$ cat src/rtl/glorb_pkg.sv
// Shared definitions for the glorb fetch stage and its consumers.
package glorb_pkg;

    localparam int GLORB_IW       = 8;
    localparam int GLORB_AW       = 8;
    localparam int GLORB_RESET_PC = 0;

    typedef enum logic [1:0] {
        ST_IDLE  = 2'd0,
        ST_FETCH = 2'd1,
        ST_DRAIN = 2'd2
    } state_e;

    // Bundle handed to execute; FIFO entries use the same {pc, insn} packing.
    typedef struct packed {
        logic [GLORB_AW-1:0] pc;
        logic [GLORB_IW-1:0] insn;
    } fetch_bundle_t;

endpackage

$ cat src/rtl/glorb_sync_fifo.sv
// Synchronous FIFO with flush; head entry is read straight from storage flops.
module glorb_sync_fifo #(
    parameter int DEPTH = 2,
    parameter int W     = 16
) (
    input  logic                         clk,
    input  logic                         rst_n,
    input  logic                         flush,
    input  logic                         push,
    input  logic [W-1:0]                 wdata,
    input  logic                         pop,
    output logic [W-1:0]                 rdata,
    output logic [$clog2(DEPTH+1)-1:0]   count,
    output logic                         full,
    output logic                         empty
);

    localparam int PW = $clog2(DEPTH);
    localparam int CW = $clog2(DEPTH + 1);

    logic [W-1:0]  mem_q [DEPTH];
    logic [W-1:0]  mem_d [DEPTH];
    logic [PW-1:0] wr_q, wr_d, rd_q, rd_d;
    logic [CW-1:0] cnt_q, cnt_d;
    logic          do_pop;

    assign do_pop = pop && !empty;

    // Pointers wrap naturally because DEPTH is a power of two.
    always_comb begin
        mem_d = mem_q;
        wr_d  = wr_q;
        rd_d  = rd_q;
        cnt_d = cnt_q;
        if (flush) begin
            wr_d  = '0;
            rd_d  = '0;
            cnt_d = '0;
        end else begin
            if (push) begin
                mem_d[wr_q] = wdata;
                wr_d        = wr_q + PW'(1);
            end
            if (do_pop) begin
                rd_d = rd_q + PW'(1);
            end
            cnt_d = cnt_q + CW'(push) - CW'(do_pop);
        end
    end

    always_ff @(posedge clk or negedge rst_n) begin
        if (!rst_n) begin
            for (int unsigned i = 0; i < DEPTH; i++) begin
                mem_q[i] <= '0;
            end
            wr_q  <= '0;
            rd_q  <= '0;
            cnt_q <= '0;
        end else begin
            mem_q <= mem_d;
            wr_q  <= wr_d;
            rd_q  <= rd_d;
            cnt_q <= cnt_d;
        end
    end

    assign rdata = mem_q[rd_q];
    assign count = cnt_q;
    assign empty = (cnt_q == '0);
    assign full  = (cnt_q == CW'(DEPTH));

endmodule

$ cat src/rtl/glorb_fetch.sv
// Instruction fetch: owns the PC, issues credit-limited in-order requests and
// buffers responses for execute; redirects flush and drop stale responses.
module glorb_fetch
    import glorb_pkg::*;
#(
    parameter int            IW       = GLORB_IW,
    parameter int            AW       = GLORB_AW,
    parameter int            DEPTH    = 2,
    parameter logic [AW-1:0] RESET_PC = AW'(GLORB_RESET_PC)
) (
    input  logic          clk,
    input  logic          rst_n,
    output logic          imem_req_valid,
    input  logic          imem_req_ready,
    output logic [AW-1:0] imem_req_addr,
    input  logic          imem_rsp_valid,
    input  logic [IW-1:0] imem_rsp_data,
    input  logic          redirect_valid,
    input  logic [AW-1:0] redirect_pc,
    output logic          insn_valid,
    input  logic          insn_ready,
    output logic [IW-1:0] insn_data,
    output logic [AW-1:0] insn_pc
);

    localparam int CW = $clog2(DEPTH + 1);
    localparam int OW = CW + 1;

    state_e        state_q, state_d;
    logic [AW-1:0] pc_q, pc_d;
    logic [AW-1:0] rsp_pc_q, rsp_pc_d;
    logic [CW-1:0] outst_q, outst_d;
    logic [CW-1:0] stale_q, stale_d;

    logic [CW-1:0]      fifo_count;
    logic               fifo_full, fifo_empty;
    logic [IW+AW-1:0]   fifo_rdata;
    logic               push, pop, flush, req_accept;
    logic [OW-1:0]      occupancy;

    assign insn_valid = !fifo_empty;
    assign pop        = insn_valid && insn_ready;

    // A slot freed by this cycle's pop is reusable immediately, which is what
    // sustains one instruction per cycle with a one-cycle memory.
    assign occupancy      = OW'(fifo_count) + OW'(outst_q) - OW'(pop);
    assign imem_req_valid = (state_q == ST_FETCH) && (occupancy < OW'(DEPTH));
    assign imem_req_addr  = pc_q;
    assign req_accept     = imem_req_valid && imem_req_ready;

    always_comb begin
        state_d  = state_q;
        pc_d     = pc_q;
        rsp_pc_d = rsp_pc_q;
        stale_d  = stale_q;
        push     = 1'b0;
        flush    = 1'b0;
        outst_d  = outst_q + CW'(req_accept) - CW'(imem_rsp_valid);

        if (req_accept) begin
            pc_d = pc_q + AW'(1);
        end
        if (imem_rsp_valid) begin
            if (stale_q != '0) begin
                stale_d = stale_q - CW'(1);
            end else begin
                push     = 1'b1;
                rsp_pc_d = rsp_pc_q + AW'(1);
            end
        end

        case (state_q)
            ST_IDLE:  state_d = ST_FETCH;
            ST_FETCH: state_d = ST_FETCH;
            ST_DRAIN: if (stale_d == '0) state_d = ST_FETCH;
            default:  state_d = ST_IDLE;
        endcase

        // Everything still in flight after this cycle becomes stale.
        if (redirect_valid) begin
            flush    = 1'b1;
            push     = 1'b0;
            pc_d     = redirect_pc;
            rsp_pc_d = redirect_pc;
            stale_d  = outst_d;
            state_d  = (outst_d != '0) ? ST_DRAIN : ST_FETCH;
        end
    end

    always_ff @(posedge clk or negedge rst_n) begin
        if (!rst_n) begin
            state_q  <= ST_IDLE;
            pc_q     <= RESET_PC;
            rsp_pc_q <= RESET_PC;
            outst_q  <= '0;
            stale_q  <= '0;
        end else begin
            state_q  <= state_d;
            pc_q     <= pc_d;
            rsp_pc_q <= rsp_pc_d;
            outst_q  <= outst_d;
            stale_q  <= stale_d;
        end
    end

    glorb_sync_fifo #(
        .DEPTH (DEPTH),
        .W     (IW + AW)
    ) u_fifo (
        .clk   (clk),
        .rst_n (rst_n),
        .flush (flush),
        .push  (push),
        .wdata ({rsp_pc_q, imem_rsp_data}),
        .pop   (pop),
        .rdata (fifo_rdata),
        .count (fifo_count),
        .full  (fifo_full),
        .empty (fifo_empty)
    );

    assign insn_data = fifo_rdata[IW-1:0];
    assign insn_pc   = fifo_rdata[IW+AW-1:IW];

    a_no_overflow: assert property (@(posedge clk) disable iff (!rst_n)
        !(push && fifo_full && !pop));

endmodule
$ cat config.mk
export PLATFORM = asap7
export DESIGN_NAME = glorb_fetch
export DESIGN_NICKNAME = d
export VERILOG_FILES = /design/src/rtl/glorb_pkg.sv /design/src/rtl/glorb_sync_fifo.sv /design/src/rtl/glorb_fetch.sv
export SDC_FILE = /design/constraint.sdc
export NUM_CORES = 1
export LEC_CHECK = 0
export ABC_AREA = 1
export BUFFER_PORTS_ARGS = -buffer_cell BUFx2_ASAP7_75t_R
export CAP_MARGIN = 20
export CORE_MARGIN = 2.5
export CORE_UTILIZATION = 55
export CORNER = TC
export CTS_CLUSTER_DIAMETER = 15
export CTS_CLUSTER_SIZE = 14
export DETAILED_ROUTE_END_ITERATION = 8
export GPL_ROUTABILITY_DRIVEN = 0
export PLACE_DENSITY = 0.78
export SYNTH_ARGS = -nofsm -noshare
export SYNTH_HDL_FRONTEND = slang
export SYNTH_SLANG_ARGS = --single-unit
$ cat constraint.sdc
# times in ps, capacitances in fF
create_clock -name clk -period 486 [get_ports clk]
set_clock_uncertainty 10 [all_clocks]
set_input_delay 97.2 -clock clk [delete_from_list [all_inputs] [get_ports clk]]
set_output_delay 97.2 -clock clk [all_outputs]
set_load 1 [all_outputs]
==> results of run 1 <==
-- Yosys cell counts, types with 3 or more instances --
cell         instances  area [um2]
BUFx3                4      0.3499
AND2x2              27       2.362
AOI21x1             28       3.266
OA211x2              3      0.3499
INVx1               32       1.400
NAND3x1              4      0.6415
NOR2x1              43       3.762
DFFASRHQNx1         58       21.99
AO22x1               3      0.3937
NAND2x2              3      0.4374
XOR2x2               8       1.283
OAI21x1              5      0.5832
NOR2x2               3      0.4374
AO221x1              9       1.312
OR3x1                3      0.2624
AO21x1              44       3.849
BUFx2               10      0.7290
AND3x1               7      0.6124
NAND2x1              8      0.6998
NOR3x1               3      0.4811
-- flip-flops by register name, indices dropped and copies added, names as in the netlist --
| signal | count |
|---|---|
| stale_q | 2 |
| outst_q | 2 |
| u_fifo.mem_q | 32 |
| u_fifo.count | 2 |
| rsp_pc_q | 8 |
| u_fifo.rd_q | 1 |
| u_fifo.wr_q | 1 |
| state_q | 2 |
| imem_req_addr | 8 |
-- area by class of cell --
class,instances,area (um2)
Clock buffer,14,1.618
Clock inverter,2,0.1604
Fill cell,471,26.14
Inverter,34,1.531
Multi-Input combinational cell,211,22.00
Sequential cell,58,21.99
Tap cell,66,1.925
Tie cell,58,2.537
Timing Repair Buffer,51,3.893
-- layer usage --
layer  global-route usage, %  share of wire (%)  wire [um]  vias to the layer above
M6                         0                  0          0                        0
M5                     1.532                3.3         29                        0
M1                         -                  -          -                     1203
M7                         0                  0          0                        -
M4                     2.929                 12        101                       30
M3                     10.47                 48        419                      138
M2                     11.60                 37        320                     1676
-- power groups by stage --
stage | Clock (mW) | Combinational [mW] | Sequential [mW]
finish | 0.112 | 0.248 | 0.254
global route | 0.118 | 0.264 | 0.258
CTS | 0.113 | 0.251 | 0.254
detailed placement | 0 | 0.251 | 0.258
global placement | 0 | 0.246 | 0.257
floorplan | 0 | 0.203 | 0.252
-- cell usage in the layout (no fill, tap or decap), types with 4 or more instances in the layout --
master and n:
DFFASRHQNx1 58, TIEHIx1 58, BUFx2 56, AO21x1 44, NOR2x1 43, INVx1 32
AOI21x1 28, AND2x2 27, AO221x1 9, NAND2x1 8, XOR2x2 8, AND3x1 7
OAI21x1 5, NAND3x1 4
-- worst max-delay path, cell delays in order, from the launching register on --
cell and delay, ps:
DFFASRHQNx1 65, INVx1 89, AOI21x1 28, BUFx2 29
-- logic make-up after synthesis --
family          Yosys count
compound gates           97
xor+xnor                 10
buf+inv                  50
flops                    58
other cells               1
simple gates            104
-- metrics by stage --
stage | cell area (um2) | utilization [%] | cells
after floorplan | 49.43 | - | 377
after global placement | 53.87 | 65.86 | 478
after detailed placement | 53.87 | 65.86 | 478
after CTS | 55.65 | 68.04 | 494
after global routing | 55.65 | 68.04 | 494
final | 55.65 | 68.04 | 494
-- how the worst max path moves through the flow --
stage / start / endpoint / slack (ps) / cells after the start
after CTS: u_fifo.rd_q$_DFFE_PN0P_ / insn_pc[4] / 97 / 3
after floorplan: insn_ready / state_q[0]$_DFFE_PN0P_ / 160 / 10
final: u_fifo.rd_q$_DFFE_PN0P_ / insn_pc[4] / 101 / 3
after global placement: imem_rsp_valid / u_fifo.mem_q[18]$_DFFE_PN0P_ / 129 / 7
after global routing: u_fifo.rd_q$_DFFE_PN0P_ / insn_pc[4] / 86 / 3
after detailed placement: imem_rsp_valid / u_fifo.mem_q[18]$_DFFE_PN0P_ / 125 / 7
==> results by group, run 1 <==
Clocking
  • Root buffer cell: BUFx2
  • Post-CTS sizing: 0
  • Clock Sink Count: 58
  • Hold buffers post-CTS: 0
  • Clock Tree Buf Depth: 2
  • Postcts setup bufs: 0
  • CTS tree: built
  • CTS Buf Count: 9
  • Clock Latency Late Sink: 63 ps
  • H-tree depth: 3
  • Clock slew at reported path FFs: 33 ps

STA
  • RSZ-0062 raised after global routing: false
  • Max Slew Vio Count: 0
  • Hold WS: 41.34 ps
  • Sum Neg Setup Slack: 0 ps
  • Max-slew headroom: 20.37%
  • Fin crit share: 79.32%
  • Crit path time final: 385.5 ps
  • Final setup margin: 100.5 ps
  • Final hold vios: 0
  • Slew @ Worst Pin: 254.8 ps
  • Fmax: 2594 MHz
  • Final setup viols: 0

Power and ir drop
  • Pwr dens: 11030 nW/um2
  • Power consumption: 0.6141 mW
  • Net Sw Power: 0.2170 mW
  • P_leak: 34.02 nW
  • VDD IR-drop max: 2.649 mV
  • Share of power burned in registers: 41.3%
  • Logic pwr share: 40.5%
  • P_int: 0.3971 mW
  • Clk pwr share: 18.2%
  • Switching part of the total: 35.33%

Worst hold path
  • HP Class: input port to flip-flop
  • Hold Crit Start: imem_rsp_data[7]
  • Hold path endpoint: u_fifo.mem_q[23]$_DFFE_PN0P_
  • Hold path depth: 2

Worst setup path
  • Critical path launch point type: flip-flop
  • CP endpoint kind: primary output
  • FF-to-FF Start: u_fifo.count[0]$_DFF_PN0_
  • Critical Path RT: 379 ps
  • Worst-path fanout max: 17
  • Crit path kind: flip-flop to primary output
  • Worst Reg-to-Reg Cells: 9
  • Reg2Reg Setup Slack: 167 ps
  • Crit Reg-Reg Endpoint: state_q[0]$_DFFE_PN0P_
  • Arrival @ worst endpoint: 278 ps

Routing
  • Antenna-violating nets left: 0
  • Routed length per instance: 1.763 um
  • Vias per cell: 6.168
  • Starting DRT DRC Count: 68
  • # DRC: 0
  • Post-Route WL: 871 um
  • Router iterations before antenna repair: 3
  • Vias post-DR: 3047

Global route
  • Largest net degree at the start of global routing: 59
  • Overflow after GRT: 0
  • Vias in the first global route: 2964
  • First-pass GRT wire length: 1425 um
  • Global Route Usage Sum: 5.421%

Outcome
  • Outcome: completed

Yosys
  • Synth Instances: 320
  • Avg Cell Area, Syn: 0.1467 um2
  • Synth Warn #: 1
  • Top FF cell, synth: DFFASRHQNx1
  • Largest family of logic cells by synthesized area: compound AO/OA/AOI/OAI gates
  • Synth async-reset ratio: 100.0%
  • Sequential area share after synthesis: 46.85%
  • Netlist cell types: 31
  • Post-synthesis compound-gate area fraction: 22.15%
  • Count of state elements after synthesis: 58
  • Post-synthesis xor/xnor area fraction: 3.448%
  • Post-synthesis adder-cell area fraction: 0%
  • Netlist Area Pre-Place: 46.93 um2
  • Post-synthesis simple-gate area fraction: 21.28%

Placed design
  • I/O Buffers: 47
  • Hpwl dp: 662.8 um
  • Post-Place Worst Slack: 124.6 ps

Floorplan
  • Initial core utilization: 57.38%
  • DIE AREA: 202.7 um2
  • Floorplan row count: 33
  • Die height: 14.24 um
  • I/O Pins: 48
  • Core Region: 81.79 um2
  • Die X: 14.24 um

Layout
  • Area Growth Syn to Fin: 18.58%
  • Nets: 445
  • Share of post-route cells with drive strength above 1: 28.04%
  • N_diodes: 0

Job
  • Max Cap Viol: 0
(Power assumes the default switching activity.)
==> run 2, diff against run 1 <==
Settings changed: ABC_AREA 1 to 0, CORE_UTILIZATION 55 to 52.
Clock period 486 ps to 335 ps, I/O delays scaled along.
==> run 2 against run 1 <==
Against the previous run: sequential share of layout area grew 1.0 points; power grew 30%; via count shrank 3.8%; utilization shrank 2.1 points; critical path type is now flip-flop to flip-flop; largest cell class is now registers; largest power group is now combinational cells; highest routed layer unchanged.
==> results by group, run 2 <==
Worst setup path
  • Reg2Reg Setup Slack: 12 ps
  • CP endpoint kind: flip-flop
  • Crit. Startpoint: u_fifo.count[0]$_DFF_PN0_
  • Critical Path RT: 365 ps
  • Arrival @ worst endpoint: 352 ps
  • Sequence of cells on the critical path: BUFx3 -> AO21x1 -> AND5x2 -> NAND2x2 -> OR5x1 -> XNOR2x1 -> OAI21x1
  • Worst Reg-to-Reg Cells: 7
  • Slowest-stage cell, CP: DFFASRHQNx1
  • Crit path kind: flip-flop to flip-flop
  • Critical path launch point type: flip-flop
  • FF-to-FF Start: u_fifo.count[0]$_DFF_PN0_
  • CP peak stage delay: 72 ps
  • Crit Reg-Reg Endpoint: imem_req_addr[6]$_DFFE_PN0P_
  • Worst-path fanout max: 8

Outcome
  • Outcome: completed

STA
  • Fin crit share: 96.32%
  • Max Slew Vio Count: 0
  • Sum Neg Setup Slack: 0 ps
  • RSZ-0062 raised after global routing: false
  • Fmax: 3099 MHz
  • Slew @ Worst Pin: 103.2 ps
  • Final setup margin: 12.32 ps
  • Crit path time final: 322.7 ps
  • Max-slew headroom: 67.76%
  • Final hold vios: 0
  • Final setup viols: 0

Layout
  • Share of post-route cells with drive strength above 1: 38.42%
  • Max FFs per register: 32
  • # fillers: 470
  • N_diodes: 0
  • Commonest non-fill, non-tap cell in the layout: BUFx2
  • Design Area, Final: 54.24 um2
  • Most frequent cells in the layout: BUFx2 (59), DFFASRHQNx1 (58), TIEHIx1 (58)
  • Most flops, register: u_fifo.mem_q
  • Nets: 438
  • Area Growth Syn to Fin: 20.54%

Global route
  • Largest net degree at the start of global routing: 37
  • Vias in the first global route: 2823
  • Global Route Usage Sum: 4.988%
  • Overflow after GRT: 0
  • First-pass GRT wire length: 1356 um

Yosys
  • Netlist cell types: 32
  • Yosys top cell by area: DFFASRHQNx1
  • Post-synthesis adder-cell area fraction: 0%
  • Avg Cell Area, Syn: 0.1495 um2
  • Post-synthesis simple-gate area fraction: 20.45%
  • Netlist Area Pre-Place: 44.99 um2
  • Count leader, synth: DFFASRHQNx1
  • Post-synthesis xor/xnor area fraction: 6.448%
  • Sequential area share after synthesis: 48.87%
  • Largest family of logic cells by synthesized area: simple AND/OR/NAND/NOR gates
  • Synth async-reset ratio: 100.0%
  • Post-synth top area share: 48.87%
  • Synth Warn #: 1
  • Count of state elements after synthesis: 58
  • Synth top cells by count: DFFASRHQNx1 (58), NAND2x1 (32), AO21x1 (31), OA21x2 (29)
  • Post-synthesis compound-gate area fraction: 18.34%
  • Top FF cell, synth: DFFASRHQNx1
  • Synth Instances: 301
  • Synth area leaders: DFFASRHQNx1 (49%), OA21x2 (6.6%), NAND2x1 (6.2%)

Routing
  • Post-Route WL: 816 um
  • Starting DRT DRC Count: 58
  • M4 routed WL: 98 um
  • Vias per cell: 6.041
  • Routed length per instance: 1.682 um
  • # DRC: 0
  • M2 Routed Length: 293 um
  • Router iterations before antenna repair: 3
  • Antenna-violating nets left: 0
  • DR WL M3: 391 um
  • Uppermost layer routed: M5
  • Vias post-DR: 2930

Power and ir drop
  • VDD IR-drop max: 3.886 mV
  • P_leak: 36.18 nW
  • Pwr dens: 14750 nW/um2

Floorplan
  • Initial core utilization: 54.69%
  • Die height: 14.30 um
  • Die X: 14.30 um
  • I/O Pins: 48
  • Core Region: 82.27 um2
  • DIE AREA: 204.5 um2
  • Floorplan row count: 33

Clocking
  • Clock slew at reported path FFs: 26 ps
  • H-tree depth: 3
  • Clock Latency Late Sink: 59 ps
  • Root buffer cell: BUFx2
  • Clock Sink Count: 58
  • Clock Tree Buf Depth: 2
  • CTS tree: built
  • CTS Buf Count: 9

Placed design
  • Placed cell areas: 52.78 um2
  • Post-Place Worst Slack: 15.03 ps
  • I/O Buffers: 47
  • Hpwl dp: 628.9 um

Job
  • Max Cap Viol: 0

Worst hold path
  • HP Class: input port to async pin
run 2: cell count changes in the layout (fill, tap and decap cells not counted), sizes merged, moves of 6 or more:
cell,previous run,this run
NAND2,11,33
AO21,46,31
XNOR2,1,12
INV,36,27
NOR2,46,11
AOI21,28,9
AO221,9,0
BUF,65,79
OA21,2,29
OR3,3,9
run 2: logic make-up after synthesis:
family,Yosys count
AO/OA/AOI/OAI,80
AND/OR/NAND/NOR,99
flip-flops,58
XOR/XNOR,18
buffers and inverters,45
other,1
run 2: cell type report:
cell class              count  area, um2  share of cell area, %
multi-input cells         197      20.41                  37.63
well taps                  66      1.925                  3.548
tie cells                  58      2.537                  4.677
repair buffers             65      5.074                  9.355
flip-flops and latches     58      21.99                  40.54
clock buffers              14      1.123                  2.070
inverters                  27      1.181                  2.177
run 2: worst max-delay path, delay by kind of cell (launching register included):
family                 cells  cell delay, ps
AO/OA/AOI/OAI              2              35
XOR/XNOR                   1              29
buffers and inverters      1              26
flip-flops                 1              72
AND/OR/NAND/NOR            3             130
run 2: where the power goes:
group	switching, mW	internal (mW)	total, mW
sequential	0.0525	0.290	0.342
combinational	0.148	0.195	0.343
clock	0.0666	0.0483	0.115
run 2: through the flow:
step           instances  hold slack (ps)  utilization [%]  total power [mW]
5_1_grt              485            4.861            65.92            0.8359
2_1_floorplan        358            35.84                -            0.6062
6_report             485            7.230            65.92            0.8001
3_5_place_dp         468            50.35            64.15            0.6897
3_3_place_gp         468            49.80            64.15            0.6835
4_1_cts              484            6.957            65.80            0.8050
run 2: layer usage:
metal  track usage, %  up-vias
M5              1.930        0
M2              10.21     1588
M4              2.540       34
M3              9.702      156
M7                  0        -
M1                  -     1152
M6                  0        0
run 2: how the worst max path moves through the flow:
stage | end | slack (ps) | cells after the start
2_1_floorplan | rsp_pc_q[7]$_DFFE_PN0P_ | 27 | 7
3_3_place_gp | imem_req_addr[6]$_DFFE_PN0P_ | 20 | 8
3_5_place_dp | imem_req_addr[6]$_DFFE_PN0P_ | 15 | 8
4_1_cts | imem_req_valid | 1 | 4
5_1_grt | imem_req_valid | 0.4 | 4
6_report | imem_req_addr[6]$_DFFE_PN0P_ | 12 | 7
run 2: timing repair:
item | in CTS | in global routing
setup buffers | 2 | 1
gates resized for setup | 1 | 1
hold buffers | 0 | 0
pin swaps | 0 | 2
setup endpoints to repair | 1 | 1
==> run 3, diff against run 2 <==
Settings changed: SETUP_SLACK_MARGIN set to 50.0.
==> run 3 against run 2 <==
Against the previous run: hold slack improved by 7.4 ps; utilization increased by 4.1 points; setup slack got worse by 3.4 ps; largest cell class unchanged; fmax down 1.1%; cell count grew 3.7%; flip-flop and latch count is the same; die area is the same.
==> results by group, run 3 (same netlist as run 2, synthesis figures left out) <==
STA
  • Max-slew headroom: 40.58%
  • Final hold vios: 0
  • Final setup margin: 8.875 ps
  • Fin crit share: 97.35%
  • Slew @ Worst Pin: 190.2 ps
  • Max Slew Vio Count: 0
  • Final setup viols: 0
  • Crit path time final: 326.1 ps
  • Fmax: 3066 MHz
  • RSZ-0062 raised after global routing: true

Clocking
  • CTS tree: built
  • CTS Buf Count: 9
  • Clock Tree Buf Depth: 2
  • Clock slew at reported path FFs: 29 ps
  • Root buffer cell: BUFx2
  • Clock Latency Late Sink: 60 ps
  • Clock Sink Count: 58
  • H-tree depth: 3

Layout
  • # fillers: 456
  • Post-Layout Cell Count: 503
  • Most frequent cells in the layout: DFFASRHQNx1 (58), TIEHIx1 (58), BUFx3 (47)
  • Area Growth Syn to Fin: 28.03%
  • Share of post-route cells with drive strength above 1: 44.85%
  • Max FFs per register: 32
  • N_diodes: 0
  • Nets: 454
  • Most flops, register: u_fifo.mem_q

Worst setup path
  • Worst-path fanout max: 4
  • Crit Reg-Reg Endpoint: state_q[0]$_DFFE_PN0P_
  • Crit path kind: flip-flop to primary output
  • CP endpoint kind: primary output
  • Crit. Startpoint: u_fifo.count[0]$_DFF_PN0_
  • Worst Reg-to-Reg Cells: 8
  • Arrival @ worst endpoint: 249 ps
  • FF-to-FF Start: u_fifo.count[0]$_DFF_PN0_
  • Critical Path RT: 258 ps
  • Critical path launch point type: flip-flop
  • Reg2Reg Setup Slack: 20 ps

Worst hold path
  • Hold path endpoint: u_fifo.mem_q[23]$_DFFE_PN0P_
  • Hold path depth: 2
  • HP Class: input port to flip-flop
  • Hold Crit Start: imem_rsp_data[7]

Routing
  • Antenna-violating nets left: 0
  • Routed length per instance: 1.748 um
  • Post-Route WL: 879 um
  • Vias post-DR: 3068
  • Starting DRT DRC Count: 59
  • # DRC: 0
  • Vias per cell: 6.099
  • Router iterations before antenna repair: 3

Global route
  • Global Route Usage Sum: 5.123%
  • Vias in the first global route: 2796
  • First-pass GRT wire length: 1380 um
  • Largest net degree at the start of global routing: 59
  • Overflow after GRT: 0

Floorplan
  • Core Region: 82.27 um2
  • Floorplan row count: 33
  • Die height: 14.30 um
  • Initial core utilization: 54.69%
  • I/O Pins: 48
  • Die X: 14.30 um
  • DIE AREA: 204.5 um2

Power and ir drop
  • Switching part of the total: 32.62%
  • Pwr dens: 15660 nW/um2
  • Logic pwr share: 44.0%
  • VDD IR-drop max: 3.847 mV
  • P_leak: 42.02 nW
  • Net Sw Power: 0.2942 mW
  • P_int: 0.6078 mW
  • Share of power burned in registers: 39.1%
  • Clk pwr share: 16.9%

Placed design
  • I/O Buffers: 47
  • Inst Count DP: 467
  • Hpwl dp: 620.8 um
  • Post-Place Worst Slack: 22.25 ps

Job
  • Max Cap Viol: 0

Outcome
  • Outcome: completed
## run 3: timing repair
action                                  in CTS  in global routing
hold endpoints to repair                     0                  0
pin swaps                                   14                 17
gates cloned                                 1                  2
resized for setup                           21                 27
endpoints found under the setup margin      25                 30
setup buffers                               13                  4
hold buffers                                 0                  0
## run 3: per-layer routing
layer  routed length (um)  track usage, %
M3                    407           8.955
M5                     48           2.547
M7                      0               0
M6                      0               0
M2                    326           11.46
M4                     98           2.294
## run 3: worst max-delay path by stage
stage	slack, ps	to
floorplan	41	imem_req_addr[6]$_DFFE_PN0P_
global placement	25	imem_req_addr[6]$_DFFE_PN0P_
detailed placement	22	imem_req_addr[6]$_DFFE_PN0P_
CTS	8	imem_req_valid
global route	-3	imem_req_valid
finish	9	imem_req_valid
## run 3: cell type report
class | count | area, um2 | share of cell area (%)
sequential | 58 | 21.99 | 38.17
timing repair buffer | 81 | 6.955 | 12.07
tap | 66 | 1.925 | 3.341
clock buffer | 16 | 1.662 | 2.885
multi-input combinational | 197 | 21.36 | 37.08
tie | 58 | 2.537 | 4.404
inverter | 27 | 1.181 | 2.050
## run 3: through the flow
stage               util [%]  hold WS, ps  TNS, ps  instance area [um2]  total power, mW
finish                 70.02        14.65        0                57.61           0.9020
global route           70.02        7.508   -2.865                57.61           0.9386
CTS                    68.31        12.61        0                56.21           0.8769
detailed placement     64.04        50.47        0                52.69           0.6894
global placement       64.04        49.93        0                52.69           0.6833
floorplan                  -        35.84        0                47.73           0.6078
## run 3: power groups by stage
stage | combinational [mW] | clock, mW | sequential (mW)
6_report | 0.397 | 0.153 | 0.352
3_3_place_gp | 0.333 | 0 | 0.350
5_1_grt | 0.419 | 0.162 | 0.357
3_5_place_dp | 0.338 | 0 | 0.351
2_1_floorplan | 0.263 | 0 | 0.345
4_1_cts | 0.378 | 0.154 | 0.345
## run 3: worst max-delay path: stages (launching register included)
cell	delay [ps]
DFFASRHQNx1	77
OR2x6	31
OA22x2	23
AND5x1	36
BUFx3	19
